<file path="src/rtl/vga_timing_gen.sv">
// Pixel-strobe divider, raster counters, registered sync/blank decodes and per-frame value snapshot.
// Decodes share the counters' edge (zero skew); free-running, no backpressure.
module vga_timing_gen #(
    parameter int CLK_DIV  = 4,
    parameter int H_ACTIVE = 640,
    parameter int H_FP     = 16,
    parameter int H_SYNC   = 96,
    parameter int H_BP     = 48,
    parameter int V_ACTIVE = 480,
    parameter int V_FP     = 10,
    parameter int V_SYNC   = 2,
    parameter int V_BP     = 33,
    parameter bit SYNC_POL = 1'b0,
    parameter int DATA_W   = 16
) (
    input  logic              CLK100MHZ,
    input  logic              rst,
    input  logic [DATA_W-1:0] reg_value,
    output logic              pix_en,
    output logic [9:0]        h_cnt,
    output logic [9:0]        v_cnt,
    output logic              video_on,
    output logic              hsync,
    output logic              vsync,
    output logic              frame_start,
    output logic [DATA_W-1:0] reg_snap
);

    localparam int H_TOTAL = H_ACTIVE + H_FP + H_SYNC + H_BP;
    localparam int V_TOTAL = V_ACTIVE + V_FP + V_SYNC + V_BP;
    localparam int DIV_W   = (CLK_DIV > 1) ? $clog2(CLK_DIV) : 1;

    localparam logic [DIV_W-1:0] DIV_LAST = DIV_W'(CLK_DIV - 1);
    localparam logic [9:0] H_LAST = 10'(H_TOTAL - 1);
    localparam logic [9:0] V_LAST = 10'(V_TOTAL - 1);
    localparam logic [9:0] H_ACT  = 10'(H_ACTIVE);
    localparam logic [9:0] V_ACT  = 10'(V_ACTIVE);
    localparam logic [9:0] HS_BEG = 10'(H_ACTIVE + H_FP);
    localparam logic [9:0] HS_END = 10'(H_ACTIVE + H_FP + H_SYNC - 1);
    localparam logic [9:0] VS_BEG = 10'(V_ACTIVE + V_FP);
    localparam logic [9:0] VS_END = 10'(V_ACTIVE + V_FP + V_SYNC - 1);

    logic [DIV_W-1:0] div, div_nxt;
    logic [9:0]       h_nxt, v_nxt;
    logic             h_wrap, frame_wrap;

    always_comb begin
        div_nxt    = (div == DIV_LAST) ? '0 : div + 1'b1;
        h_wrap     = pix_en && (h_cnt == H_LAST);
        frame_wrap = h_wrap && (v_cnt == V_LAST);
        h_nxt      = h_cnt;
        v_nxt      = v_cnt;
        if (pix_en) begin
            h_nxt = h_wrap ? 10'd0 : h_cnt + 10'd1;
            if (h_wrap)
                v_nxt = (v_cnt == V_LAST) ? 10'd0 : v_cnt + 10'd1;
        end
    end

    // Decodes are computed from next-state counters so they land on the same edge.
    always_ff @(posedge CLK100MHZ or negedge rst) begin
        if (!rst) begin
            div         <= '0;
            pix_en      <= 1'b0;
            h_cnt       <= H_LAST;
            v_cnt       <= V_LAST;
            video_on    <= 1'b0;
            hsync       <= ~SYNC_POL;
            vsync       <= ~SYNC_POL;
            frame_start <= 1'b0;
            reg_snap    <= '0;
        end else begin
            div         <= div_nxt;
            pix_en      <= (div_nxt == DIV_LAST);
            h_cnt       <= h_nxt;
            v_cnt       <= v_nxt;
            video_on    <= (h_nxt < H_ACT) && (v_nxt < V_ACT);
            hsync       <= (h_nxt >= HS_BEG && h_nxt <= HS_END) ? SYNC_POL : ~SYNC_POL;
            vsync       <= (v_nxt >= VS_BEG && v_nxt <= VS_END) ? SYNC_POL : ~SYNC_POL;
            frame_start <= frame_wrap;
            if (frame_wrap)
                reg_snap <= reg_value;
        end
    end

endmodule

</file>
<file path="config.mk">
export PLATFORM = ihp-sg13g2
export DESIGN_NAME = vga_timing_gen
export DESIGN_NICKNAME = d
export VERILOG_FILES = /design/src/rtl/vga_timing_gen.sv
export SDC_FILE = /design/constraint.sdc
export NUM_CORES = 1
export LEC_CHECK = 0
export BUFFER_PORTS_ARGS = -buffer_cell sg13g2_buf_4
export CAP_MARGIN = 40
export CELL_PAD_IN_SITES_DETAIL_PLACEMENT = 0
export CELL_PAD_IN_SITES_GLOBAL_PLACEMENT = 2
export CORE_MARGIN = 35
export CORE_UTILIZATION = 38
export DETAILED_ROUTE_END_ITERATION = 12
export HOLD_SLACK_MARGIN = 0.12
export PLACE_DENSITY = 0.87
export SLEW_MARGIN = 20
export SYNTH_ARGS = -nofsm -noshare
export SYNTH_HDL_FRONTEND = slang
export SYNTH_SLANG_ARGS = --single-unit
export TNS_END_PERCENT = 1
</file>
<file path="constraint.sdc">
create_clock -name CLK100MHZ -period 2 [get_ports CLK100MHZ]
set_clock_uncertainty 0.15 [all_clocks]
set_input_delay 0.1 -clock CLK100MHZ [delete_from_list [all_inputs] [get_ports CLK100MHZ]]
set_output_delay 0.1 -clock CLK100MHZ [all_outputs]
set_load 0.005 [all_outputs]
</file>
* Word-level counts from Yosys, hierarchy flattened *
Cells that the tools add are included.

word-level totals
  word-level logic and storage cells = 35
  register bits after elaboration = 43

cells by class
  equality and inequality tests = 4
  reductions and logical operators = 5
  muxes and demuxes = 8
  add/subtract/negate cells = 3
  order comparisons = 6

operator list
  kind                                                                count
  two-way mux 10 bit                                                  5
  adder 10 x 1 -> 10 bit, second input constant                       2
  equality test 10 bit, second input constant                         2
  greater-or-equal comparator 10 bit, second input constant           1
  greater-or-equal comparator 10 x 9 -> 1 bit, second input constant  1
  <= comparator 10 bit, second input constant                         1
  <= comparator 10 x 9 -> 1 bit, second input constant                1
  less-than comparator 10 bit, second input constant                  1
  less-than comparator 10 x 9 -> 1 bit, second input constant         1
  logical AND 1 bit                                                   5
  equality test 2 bit, second input constant                          2
  adder 2 x 1 -> 2 bit, second input constant                         1
  two-way mux 1 bit                                                   2
  two-way mux 2 bit                                                   1

* Logic depth before layout (Yosys ltp) *
Gate-level depths: netlist of the first run.

  word-level depth = 7
  mapped depth = 7
  depth with buffers taken out = 6

* Worst setup path after synthesis of the first run *
No wires, ideal clock.

  path type = reg-to-reg
  start point = register h_cnt[5]
  end point = register reg_snap[15]
  stages on the path, launching flop included = 7
  arrival = 1103 ps
  clock period less this slack = 1376 ps
  path buffers = 1
  setup slack = 624 ps
  cells stage by stage = dfrbpq_1 -> or2_1 -> nor4_2 -> nand2_2 -> nor2_1 -> buf_8 -> mux2_2

on the way
  cells in the longest elaborated chain, start to end = 3

ends and longest elaborated chain
  element                 RTL line  text
  from (decl)             20        output logic [9:0] h_cnt,
  from (signal assigned)  75        h_cnt <= h_nxt;
  equality test 10 bit    49        h_wrap = pix_en && (h_cnt == H_LAST);
  logical AND 1 bit       49
  logical AND 1 bit       50        frame_wrap = h_wrap && (v_cnt == V_LAST);
  to (signal assigned)    82        reg_snap <= reg_value;
  to (decl)               26        output logic [DATA_W-1:0] reg_snap

No other way between the ends.
A chain may end at the register's enable or synchronous reset.

* Worst setup path in the final report of the first run *
  start point = register h_cnt[0]
  end point = register reg_snap[6]

Same word-level chain as after synthesis.

==> run metrics, run 1 <==
largest net degree at the start of global routing 9; layout cell share with drive strength beyond 1 32.3%; post-detail-place hpwl 6070 um; die height 165 um; pins over their fanout limit 0; Hold Slack 120 ps; Hold Vio Cnt, Final 0; number of global-route vias before repair 1573; Ys Warns 1; post_cts resized 0; syn_nets 179; DIE AREA 0.0273 mm^2; DR WL Metal3 3040 um; status complete, no violations; GRT Util Overall 3.85%; gr ovfl total 0; RSZ-0062 raised after global routing no; Metal4 WL 55 um; Yosys reg bits 43; sequential fraction of the synthesis area 61.3%; Synth Cell Area 0.00344 mm^2; CTS Sinks 43; Worst-Skew Late Latency 220 ps; CP Capture Type flip-flop; # Taps 0; kind of start point of the critical path flip-flop; most frequent cells in the layout 67 x buf_4, 43 x dfrbpq_1, 22 x inv_1, 17 x dlygate4sd3_1, 11 x buf_1; pwr dens 337 mW/mm^2; Metal2 WL 4600 um; final number of setup-violating endpoints 0; ys flop type dfrbpq_1; Setup CP Type reg -> reg; pre-CTS setup slack 334 ps; Worst Path Max Fanout 7; CTS tree done; Slew Limit Fails 0; Chip Width 165 um; Core Region 0.00862 mm^2; io pins 59; Distinct cells, synth 33; nets 272; dpl cells 226; TritonCTS Buffers 9; n_diodes 0; worst slew pin tran 253 ps; fin crit period 1690 ps; Initial Utilization 39.9%; maximum clock path buffer count 2; area of the multi-input gates 0.00118 mm^2; Worst R2R Setup Slack 310 ps; fillers 476; Reg area 0.00211 mm^2; DR WL/cell 30.0 um; Post-CTS Setup Repair Bufs 0; relative slew slack 89.9%; FMAX 0.593 GHz; Crit path required time 1960 ps; Layout area overhead 37.6%; Max Cap Violations 0; RePlAce Congestion 0.524; Post-DRT Antenna Nets 0; Leak 276 nW; Port Buffers 58; Peak VDD IR 0.00279 V; Setup TNS 0 ps; Reg clk slew, reported paths 40 ps; Post-Route WL 7700 um; period utilization 84.3%; DR DRC count 0; Max H-tree Level 3; fin cells 257; Initial DRC Count 66; initial antenna violation count 0; commonest non-fill, non-tap cell in the layout buf_4; vias per std cell 5.61; row count 24; HP Class reg -> reg; arrival time worst endpoint 1640 ps; vias 1443; Syn Inst Count 161; Mean Syn Cell Area 21.4 um^2; final worst slack 315 ps; Root Driver buf_4; Detailed Routing Iterations Pass 1 4; first-pass GRT wire length 11200 um
cell usage after synthesis, types with 3 or more instances:
cell / n / area, um^2
or2_1: 3 / 27.2
dfrbpq_1: 43 / 2110
nor2_1: 6 / 43.5
a22oi_1: 3 / 32.5
nor3_1: 3 / 27.2
nand3_1: 9 / 81.6
a21oi_1: 3 / 27.2
o21ai_1: 10 / 90.7
nand2_1: 7 / 50.8
nor4_1: 4 / 43.5
mux2_2: 10 / 200
xor2_1: 3 / 43.5
nand4_1: 4 / 43.5
mux2_1: 6 / 109
xnor2_1: 10 / 145
inv_1: 17 / 92.5
path summary, 6_finish.rpt:
| path | startpoint | endpoint | depth (start not counted) |
|---|---|---|---|
| setup / recovery | h_cnt[0] | reg_snap[6] | 6 |
| hold / removal | div[0] | div[0] | 1 |
| setup reg to reg | h_cnt[0] | reg_snap[6] | 6 |
| hold reg to reg | div[0] | div[0] | 1 |
| max in group asynchronous | rst | reg_snap[0] | 4 |
| min in group asynchronous | rst | h_cnt[0] | 2 |
sequential cells by signal (all words and copies together) (netlist names):
name and count:
reg_snap 16, hsync 1, pix_en 1, v_cnt 10, frame_start 1, h_cnt 10, video_on 1, vsync 1
div 2
through the flow:
step / util [%] / total power, W / cell area (um^2)
5_1_grt: 54.9 / 0.00164 / 4730
3_3_place_gp: 49.8 / 0.00122 / 4300
6_report: 54.9 / 0.00159 / 4730
4_1_cts: 54.9 / 0.00161 / 4730
2_1_floorplan: - / 0.00117 / 3440
3_5_place_dp: 49.8 / 0.00122 / 4300
layer usage:
metal   up-vias  track usage [%]  share of wire [%]
Metal5        -                0                  0
Metal4        0                0               0.71
Metal3        4             5.51                 40
Metal2      663             10.4                 60
Metal1      776                -                  -
critical path, stage by stage (launching register included):
cell      delay, ps
dfrbpq_1        200
nand2b_2        140
nor4_2          220
nand2_2         180
nor2_1          250
buf_1           220
mux2_2          220
power breakdown:
part	total (W)	internal [W]	switching [W]
clock	0.000363	0.000173	0.000190
sequential	0.00114	0.00114	0.00000588
combinational	0.0000856	0.0000583	0.0000273
total	0.00159	0.00137	0.000223
area by class of cell:
cell class / count / share of cell area, %
Sequential cell: 43 / 44.5
Timing Repair Buffer: 86 / 25.3
Multi-Input combinational cell: 97 / 24.8
Clock buffer: 9 / 2.76
Inverter: 17 / 1.96
Clock inverter: 5 / 0.575
kinds of logic (layout without fill, tap and decap cells):
family | Yosys count | count (layout) | synth area share [%]
AO/OA/AOI/OAI | 17 | 17 | 4.75
XOR/XNOR | 13 | 13 | 5.49
buffers and inverters | 21 | 117 | 4.54
flip-flops | 43 | 43 | 61.3
multiplexers | 16 | 16 | 8.97
AND/OR/NAND/NOR | 51 | 51 | 15.0
timing repair:
item,4_1_cts,5_1_grt
endpoints found under the setup margin,0,0
hold buffers,17,0
endpoints found under the hold margin,23,0
Note: power is estimated with default switching activity, not from simulation.
==> run 2: changes to the inputs <==
- ABC_AREA: unset -> 1
- CORE_UTILIZATION: 38 -> 31
- PLACE_DENSITY: 0.87 -> 0.78
- clock period: 2 -> 1.5 ns (I/O delays scaled with it)
==> run 2 against run 1 <==
  * Worst setup slack lost 320 ps
  * Fmax is 12% higher
  * Design area up 2.1%
  * Die area increased by 11%
  * Largest cell class unchanged
  * Register-to-register slack worse by 320 ps
  * Sequential power grew 34%
  * The flow now finishes with violations (setup timing)
==> run metrics, run 2 <==
status finished, violations left (was complete, no violations); failing checks setup timing; Ys Warns 1 (unchanged); layout cell share with drive strength beyond 1 30.1% (was 32.3%); Leak 364 nW (was 276 nW); pwr dens 438 mW/mm^2 (was 337 mW/mm^2); area fraction in compound gates after synthesis 3.32% (was 4.75%); Metal4 WL 30 um (was 55 um); CTS tree done (unchanged); Syn Inst Count 166 (was 161); Port Buffers 58 (unchanged); TritonCTS Buffers 9 (unchanged); Initial Utilization 32.8% (was 39.9%); Metal2 WL 3750 um (was 4600 um); xor/xnor share of the synthesized area 3.49% (was 5.49%); Max Cap Violations 0 (unchanged); post-synth top area cell dfrbpq_1 (unchanged); Simple-Gate Fraction of Synth Area 15.6% (was 15.0%); arrival time worst endpoint 1450 ps (was 1640 ps); fin crit period 1500 ps (was 1690 ps); period utilization 100% (was 84.3%); vias 1402 (was 1443); Distinct cells, synth 24 (was 33); fillers 601 (was 476); total power draw 0.00211 W (was 0.00159 W); DR WL Metal3 3610 um (was 3040 um); initial antenna violation count 0 (unchanged); vias per std cell 4.97 (was 5.61); sequential fraction of the synthesis area 63.2% (was 61.3%); Layout area overhead 45.1% (was 37.6%); reg2reg start pix_en (was h_cnt[0]); commonest non-fill, non-tap cell in the layout buf_4 (unchanged); gr ovfl total 0 (unchanged); Core Region 0.0101 mm^2 (was 0.00862 mm^2); layer carrying the most global-route usage Metal2 (unchanged); ys flop type dfrbpq_1 (unchanged); mux share of post-synthesis cell area 8.71% (was 8.97%); DR DRC count 0 (unchanged); global-route Metal2 utilization 7.55% (was 10.4%); largest net degree at the start of global routing 9 (unchanged); first-pass GRT wire length 11100 um (was 11200 um); Initial DRC Count 87 (was 66); Post-DRT Antenna Nets 0 (unchanged); Reg clk slew, reported paths 50 ps (was 40 ps); Max H-tree Level 3 (unchanged); Worst R2R Setup Slack -4 ps (was 310 ps); Post-synth top cells 43 x dfrbpq_1, 27 x inv_1, 16 x mux2_1 (was 43 x dfrbpq_1, 17 x inv_1, 10 x mux2_2, 10 x o21ai_1, 10 x xnor2_1); post-detail-place hpwl 5960 um (was 6070 um); Setup CP Type reg -> reg (unchanged); RePlAce Congestion 0.532 (was 0.524); most frequent cells in the layout 69 x buf_4, 42 x dfrbpq_1, 32 x inv_1, 25 x buf_1, 17 x dlygate4sd3_1 (was 67 x buf_4, 43 x dfrbpq_1, 22 x inv_1, 17 x dlygate4sd3_1, 11 x buf_1); Detailed Routing Iterations Pass 1 4 (unchanged); hold endpoint pix_en (was div[0]); CP Capture Type flip-flop (unchanged); row count 26 (was 24); Worst-Skew Late Latency 230 ps (was 220 ps); Post-Route WL 7390 um (was 7700 um); Peak VDD IR 0.0108 V (was 0.00279 V); fin cells 282 (was 257); top flop regs reg_snap: 16 flops, h_cnt: 10 flops, v_cnt: 10 flops (unchanged); DR WL/cell 26.2 um (was 30.0 um); Chip Width 174 um (was 165 um); max reg flops 16 (unchanged); CTS Sinks 43 (unchanged); kind of start point of the critical path flip-flop (unchanged); relative slew slack 89.4% (was 89.9%); n_diodes 0 (unchanged); Yosys reg bits 43 (unchanged); DIE AREA 0.0302 mm^2 (was 0.0273 mm^2); post-synth top area share 63.2% (was 61.3%); dpl cells 248 (was 226); WHS Path Cells 1 (unchanged); io pins 59 (unchanged); Worst Path Max Fanout 5 (was 7); Synth Cell Area 0.00333 mm^2 (was 0.00344 mm^2); final worst slack -3.55 ps (was 315 ps); die height 174 um (was 165 um); number of global-route vias before repair 1560 (was 1573); most common cell in the netlist dfrbpq_1 (unchanged); r2r endpoint v_cnt[8] (was reg_snap[6]); # Taps 0 (unchanged); pins over their fanout limit 0 (unchanged); syn_nets 184 (was 179); largest family of logic cells by synthesized area simple AND/OR/NAND/NOR gates (unchanged); final number of setup-violating endpoints 1 (was 0); FMAX 0.665 GHz (was 0.593 GHz); hold path startpoint div[0] (unchanged); Crit path required time 1450 ps (was 1960 ps); Largest Register reg_snap (unchanged); Metal3 usage 6.00% (was 5.51%); Hold Vio Cnt, Final 0 (unchanged); worst slew pin tran 265 ps (was 253 ps); nets 297 (was 272); maximum clock path buffer count 2 (unchanged); Root Driver buf_4 (unchanged); Mean Syn Cell Area 20.1 um^2 (was 21.4 um^2); Slew Limit Fails 0 (unchanged); GRT Util Overall 3.35% (was 3.85%); HP Class reg -> reg (unchanged); worst-case reg-to-reg path depth 9 (was 6); GR Util Metal4 0% (unchanged); Area contributors post-synth dfrbpq_1 63%, mux2_1 8.7%, inv_1 4.4% (was dfrbpq_1 61%, mux2_2 5.8%, xnor2_1 4.2%); RSZ-0062 raised after global routing yes (was no)
-- run 2: cell types whose count changed after synthesis, moves of 4 or more --
cell     change
o21ai_1      -5
nor4_1       -4
inv_1       +10
xnor2_1      -5
mux2_2      -10
mux2_1      +10
nand2_1      +8
-- run 2: final cells by class --
class | count | area [um^2] | area share, %
Sequential cell | 43 | 2110 | 43.6
Multi-Input combinational cell | 93 | 1060 | 22.0
Clock buffer | 9 | 131 | 2.70
Timing Repair Buffer | 104 | 1350 | 27.9
Clock inverter | 5 | 27.2 | 0.563
Inverter | 28 | 158 | 3.27
-- run 2: per-stage QoR --
step	worst slack (ps)	instance area, um^2	utilization [%]	setup TNS (ps)	hold WS, ps
2_1_floorplan	-44.9	3330	-	-138	22.0
3_3_place_gp	63.7	4350	42.9	0	110
3_5_place_dp	34.4	4350	42.9	0	111
4_1_cts	13.9	4780	47.2	0	123
5_1_grt	-112	4830	47.7	-894	136
6_report	-3.55	4830	47.7	-3.55	116
-- run 2: worst max path at each step --
stage           start  endpoint  slack [ps]  cells after the start
2_1_floorplan  pix_en  video_on         -40                     10
3_3_place_gp   pix_en     vsync          60                     11
3_5_place_dp   pix_en  v_cnt[7]          30                      9
4_1_cts        pix_en     vsync          10                     11
5_1_grt        pix_en  v_cnt[8]        -110                      9
6_report       pix_en  v_cnt[8]          -4                      9
-- run 2: kinds of logic (layout without fill, tap and decap cells) --
group,count (synthesis),count (layout)
muxes,16,16
and+or+nand+nor,57,57
xor gates and xnor gates,8,8
buffers and inverters,30,146
AOI/OAI and AO/OA,12,12
DFF,43,43
-- run 2: worst max-delay path, stage by stage (launching register included) --
cell      delay [ps]
dfrbpq_2         200
inv_4             30
nor3_2           110
nand4_1          170
nor3_2           150
nand4_1          170
nor2_2           140
buf_2            120
buf_1             70
a22oi_1           50
-- run 2: per-layer routing --
metal | part of all wire (%) | vias up
Metal1 | - | 802
Metal2 | 51 | 596
Metal3 | 49 | 4
Metal4 | 0.41 | 0
Metal5 | 0 | -
-- run 2: power by group --
part           switching (W)  internal [W]
sequential        0.00000759       0.00152
combinational      0.0000332     0.0000750
clock               0.000250      0.000230
total               0.000290       0.00182
-- run 2: what timing repair did --
item                       CTS  global route
setup buffers                0             3
resized for setup            0             7
hold endpoints to repair    27             0
hold buffers                17             0
setup endpoints to repair    0            17
==> run 3: changes to the inputs <==
- ABC_AREA: 1 -> unset
- CORE_UTILIZATION: 31 -> 32
==> run 3 against run 2 <==
  * Register-to-register slack improved by 110 ps
  * Fmax increased by 8.2%
  * Power increased by 0.94%
  * Worst setup slack improved by 110 ps
  * Design area increased by 0.34%
  * Utilization increased by 0.16 points
  * The run now ends clean
  * Highest routed layer unchanged
  * First-iteration DRC count decreased by 32%
  * Final cell count decreased by 4.3%
==> run metrics, run 3 (synthesis results as in run 1) <==
post-detail-place hpwl 6300 um (was 5960 um); Leak 369 nW (was 364 nW); max reg flops 16 (unchanged); Crit path buffers/inverters 1 (was 3); Layout area overhead 41.1% (was 45.1%); arrival time worst endpoint 1350 ps (was 1450 ps); Port Buffers 58 (unchanged); maximum clock path buffer count 2 (unchanged); commonest non-fill, non-tap cell in the layout buf_4 (unchanged); Initial DRC Count 59 (was 87); top flop regs reg_snap: 16 flops, h_cnt: 10 flops, v_cnt: 10 flops (unchanged); number of global-route vias before repair 1679 (was 1560); n_diodes 0 (unchanged); Post-Route WL 7980 um (was 7390 um); Initial Utilization 33.9% (was 32.8%); Hold Vio Cnt, Final 0 (unchanged); pwr dens 440 mW/mm^2 (was 438 mW/mm^2); Metal2 WL 3980 um (was 3750 um); Setup TNS 0 ps (was -3.55 ps); # Taps 0 (unchanged); CTS Sinks 43 (unchanged); CTS tree done (unchanged); largest net degree at the start of global routing 9 (unchanged); DIE AREA 0.0302 mm^2 (about the same); vias per std cell 5.63 (was 4.97); Metal4 WL 35 um (was 30 um); FMAX 0.719 GHz (was 0.665 GHz); layout cell share with drive strength beyond 1 33.0% (was 30.1%); Max H-tree Level 3 (unchanged); vias 1520 (was 1402); Max Cap Violations 0 (unchanged); first-pass GRT wire length 12200 um (was 11100 um); worst-case reg-to-reg path depth 7 (was 9); Peak VDD IR 0.00325 V (was 0.0108 V); Reg clk slew, reported paths 50 ps (about the same); Crit path required time 1460 ps (was 1450 ps); initial antenna violation count 0 (unchanged); Top delay family on crit path simple AND/OR/NAND/NOR gates (unchanged); GRT Util Overall 3.71% (was 3.35%); status complete, no violations (was finished, violations left); crit path max-delay cell type dfrbpq_1 (was dfrbpq_2); RSZ-0062 raised after global routing no (was yes); HP Class reg -> reg (unchanged); DR WL Metal3 3960 um (was 3610 um); hold path startpoint div[0] (unchanged); Slew Limit Fails 0 (unchanged); hold endpoint div[0] (was pix_en); io pins 59 (unchanged); WHS Path Cells 1 (unchanged); row count 26 (unchanged); CP peak stage delay 190 ps (was 200 ps); most frequent cells in the layout 69 x buf_4, 43 x dfrbpq_1, 22 x inv_1, 19 x buf_1, 17 x dlygate4sd3_1 (was 69 x buf_4, 42 x dfrbpq_1, 32 x inv_1, 25 x buf_1, 17 x dlygate4sd3_1); cell chain of the critical path nand2b_2 -> nor4_2 -> nand2_2 -> buf_2 -> nor2_2 -> nand4_1 -> a22oi_1 (was inv_4 -> nor3_2 -> nand4_1 -> nor3_2 -> nand4_1 -> nor2_2 -> buf_2 -> buf_1 -> a22oi_1); Worst R2R Setup Slack 110 ps (was -4 ps); Detailed Routing Iterations Pass 1 4 (unchanged); worst slew pin tran 226 ps (was 265 ps); Worst Path Max Fanout 6 (was 5); Core Region 0.0101 mm^2 (unchanged); fin cells 270 (was 282); r2r endpoint video_on (was v_cnt[8]); Setup CP Type reg -> reg (unchanged); dpl cells 239 (was 248); CP Capture Type flip-flop (unchanged); reg2reg start h_cnt[0] (was pix_en); final worst slack 110 ps (was -3.55 ps); period utilization 92.7% (was 100%); kind of start point of the critical path flip-flop (unchanged); gr ovfl total 0 (unchanged); fin crit period 1390 ps (was 1500 ps); total power draw 0.00213 W (was 0.00211 W); Worst-Skew Late Latency 230 ps (about the same); die height 174 um (about the same); Post-CTS Setup Repair Bufs 0 (unchanged); Root Driver buf_4 (unchanged); pins over their fanout limit 0 (unchanged); relative slew slack 91.0% (was 89.4%); final number of setup-violating endpoints 0 (was 1); Chip Width 174 um (about the same); DR WL/cell 29.6 um (was 26.2 um); nets 285 (was 297); TritonCTS Buffers 9 (unchanged); pre-CTS setup slack 92.7 ps (was 34.4 ps); Post-DRT Antenna Nets 0 (unchanged); Largest Register reg_snap (unchanged); DR DRC count 0 (unchanged); RePlAce Congestion 0.545 (was 0.532)
[run 3: cell type report]
cell class                      count  area [um^2]
Fill cell                         577         5290
Sequential cell                    43         2110
Timing Repair Buffer               99         1310
Multi-Input combinational cell     97         1180
Clock buffer                        9          131
Inverter                           17         92.5
Clock inverter                      5         27.2
[run 3: per-layer routing]
layer   GRT usage (%)  vias to the layer above  part of all wire, %
Metal1              -                      801                    -
Metal2           8.22                      708                   50
Metal3           6.73                       11                   50
Metal4              0                        0                 0.44
Metal5              0                        -                    0
[run 3: stage by stage]
stage | hold WS [ps] | util (%) | area (um^2)
2_1_floorplan | 22.0 | - | 3440
3_3_place_gp | 107 | 43.5 | 4410
3_5_place_dp | 111 | 43.5 | 4410
4_1_cts | 124 | 47.8 | 4840
5_1_grt | 141 | 47.8 | 4850
6_report | 120 | 47.8 | 4850
[run 3: worst max-delay path by stage]
stage,startpoint,to,slack [ps],cells past startpoint
floorplan,h_cnt[5],reg_snap[15],120,6
global placement,v_cnt[8],reg_snap[2],110,5
detailed placement,h_cnt[0],video_on,90,7
CTS,h_cnt[0],video_on,80,7
global route,h_cnt[0],video_on,10,7
finish,h_cnt[0],video_on,110,7
[run 3: worst register-to-register path, stage delays in order (launching register included)]
cell      delay [ps]
dfrbpq_1         190
nand2b_2         140
nor4_2           180
nand2_2           90
buf_2            120
nor2_2           110
nand4_1          190
a22oi_1          100
[run 3: repair_timing]
action / 4_1_cts / 5_1_grt
resized for setup: 0 / 2
hold buffers: 17 / 0
hold endpoints to repair: 27 / 0
endpoints found under the setup margin: 0 / 4
[run 3: power by group]
| part | switching, W | internal [W] | total [W] |
|---|---|---|---|
| sequential | 0.00000718 | 0.00152 | 0.00153 |
| clock | 0.000265 | 0.000230 | 0.000496 |
| combinational | 0.0000351 | 0.0000784 | 0.000114 |
| total | 0.000307 | 0.00183 | 0.00213 |
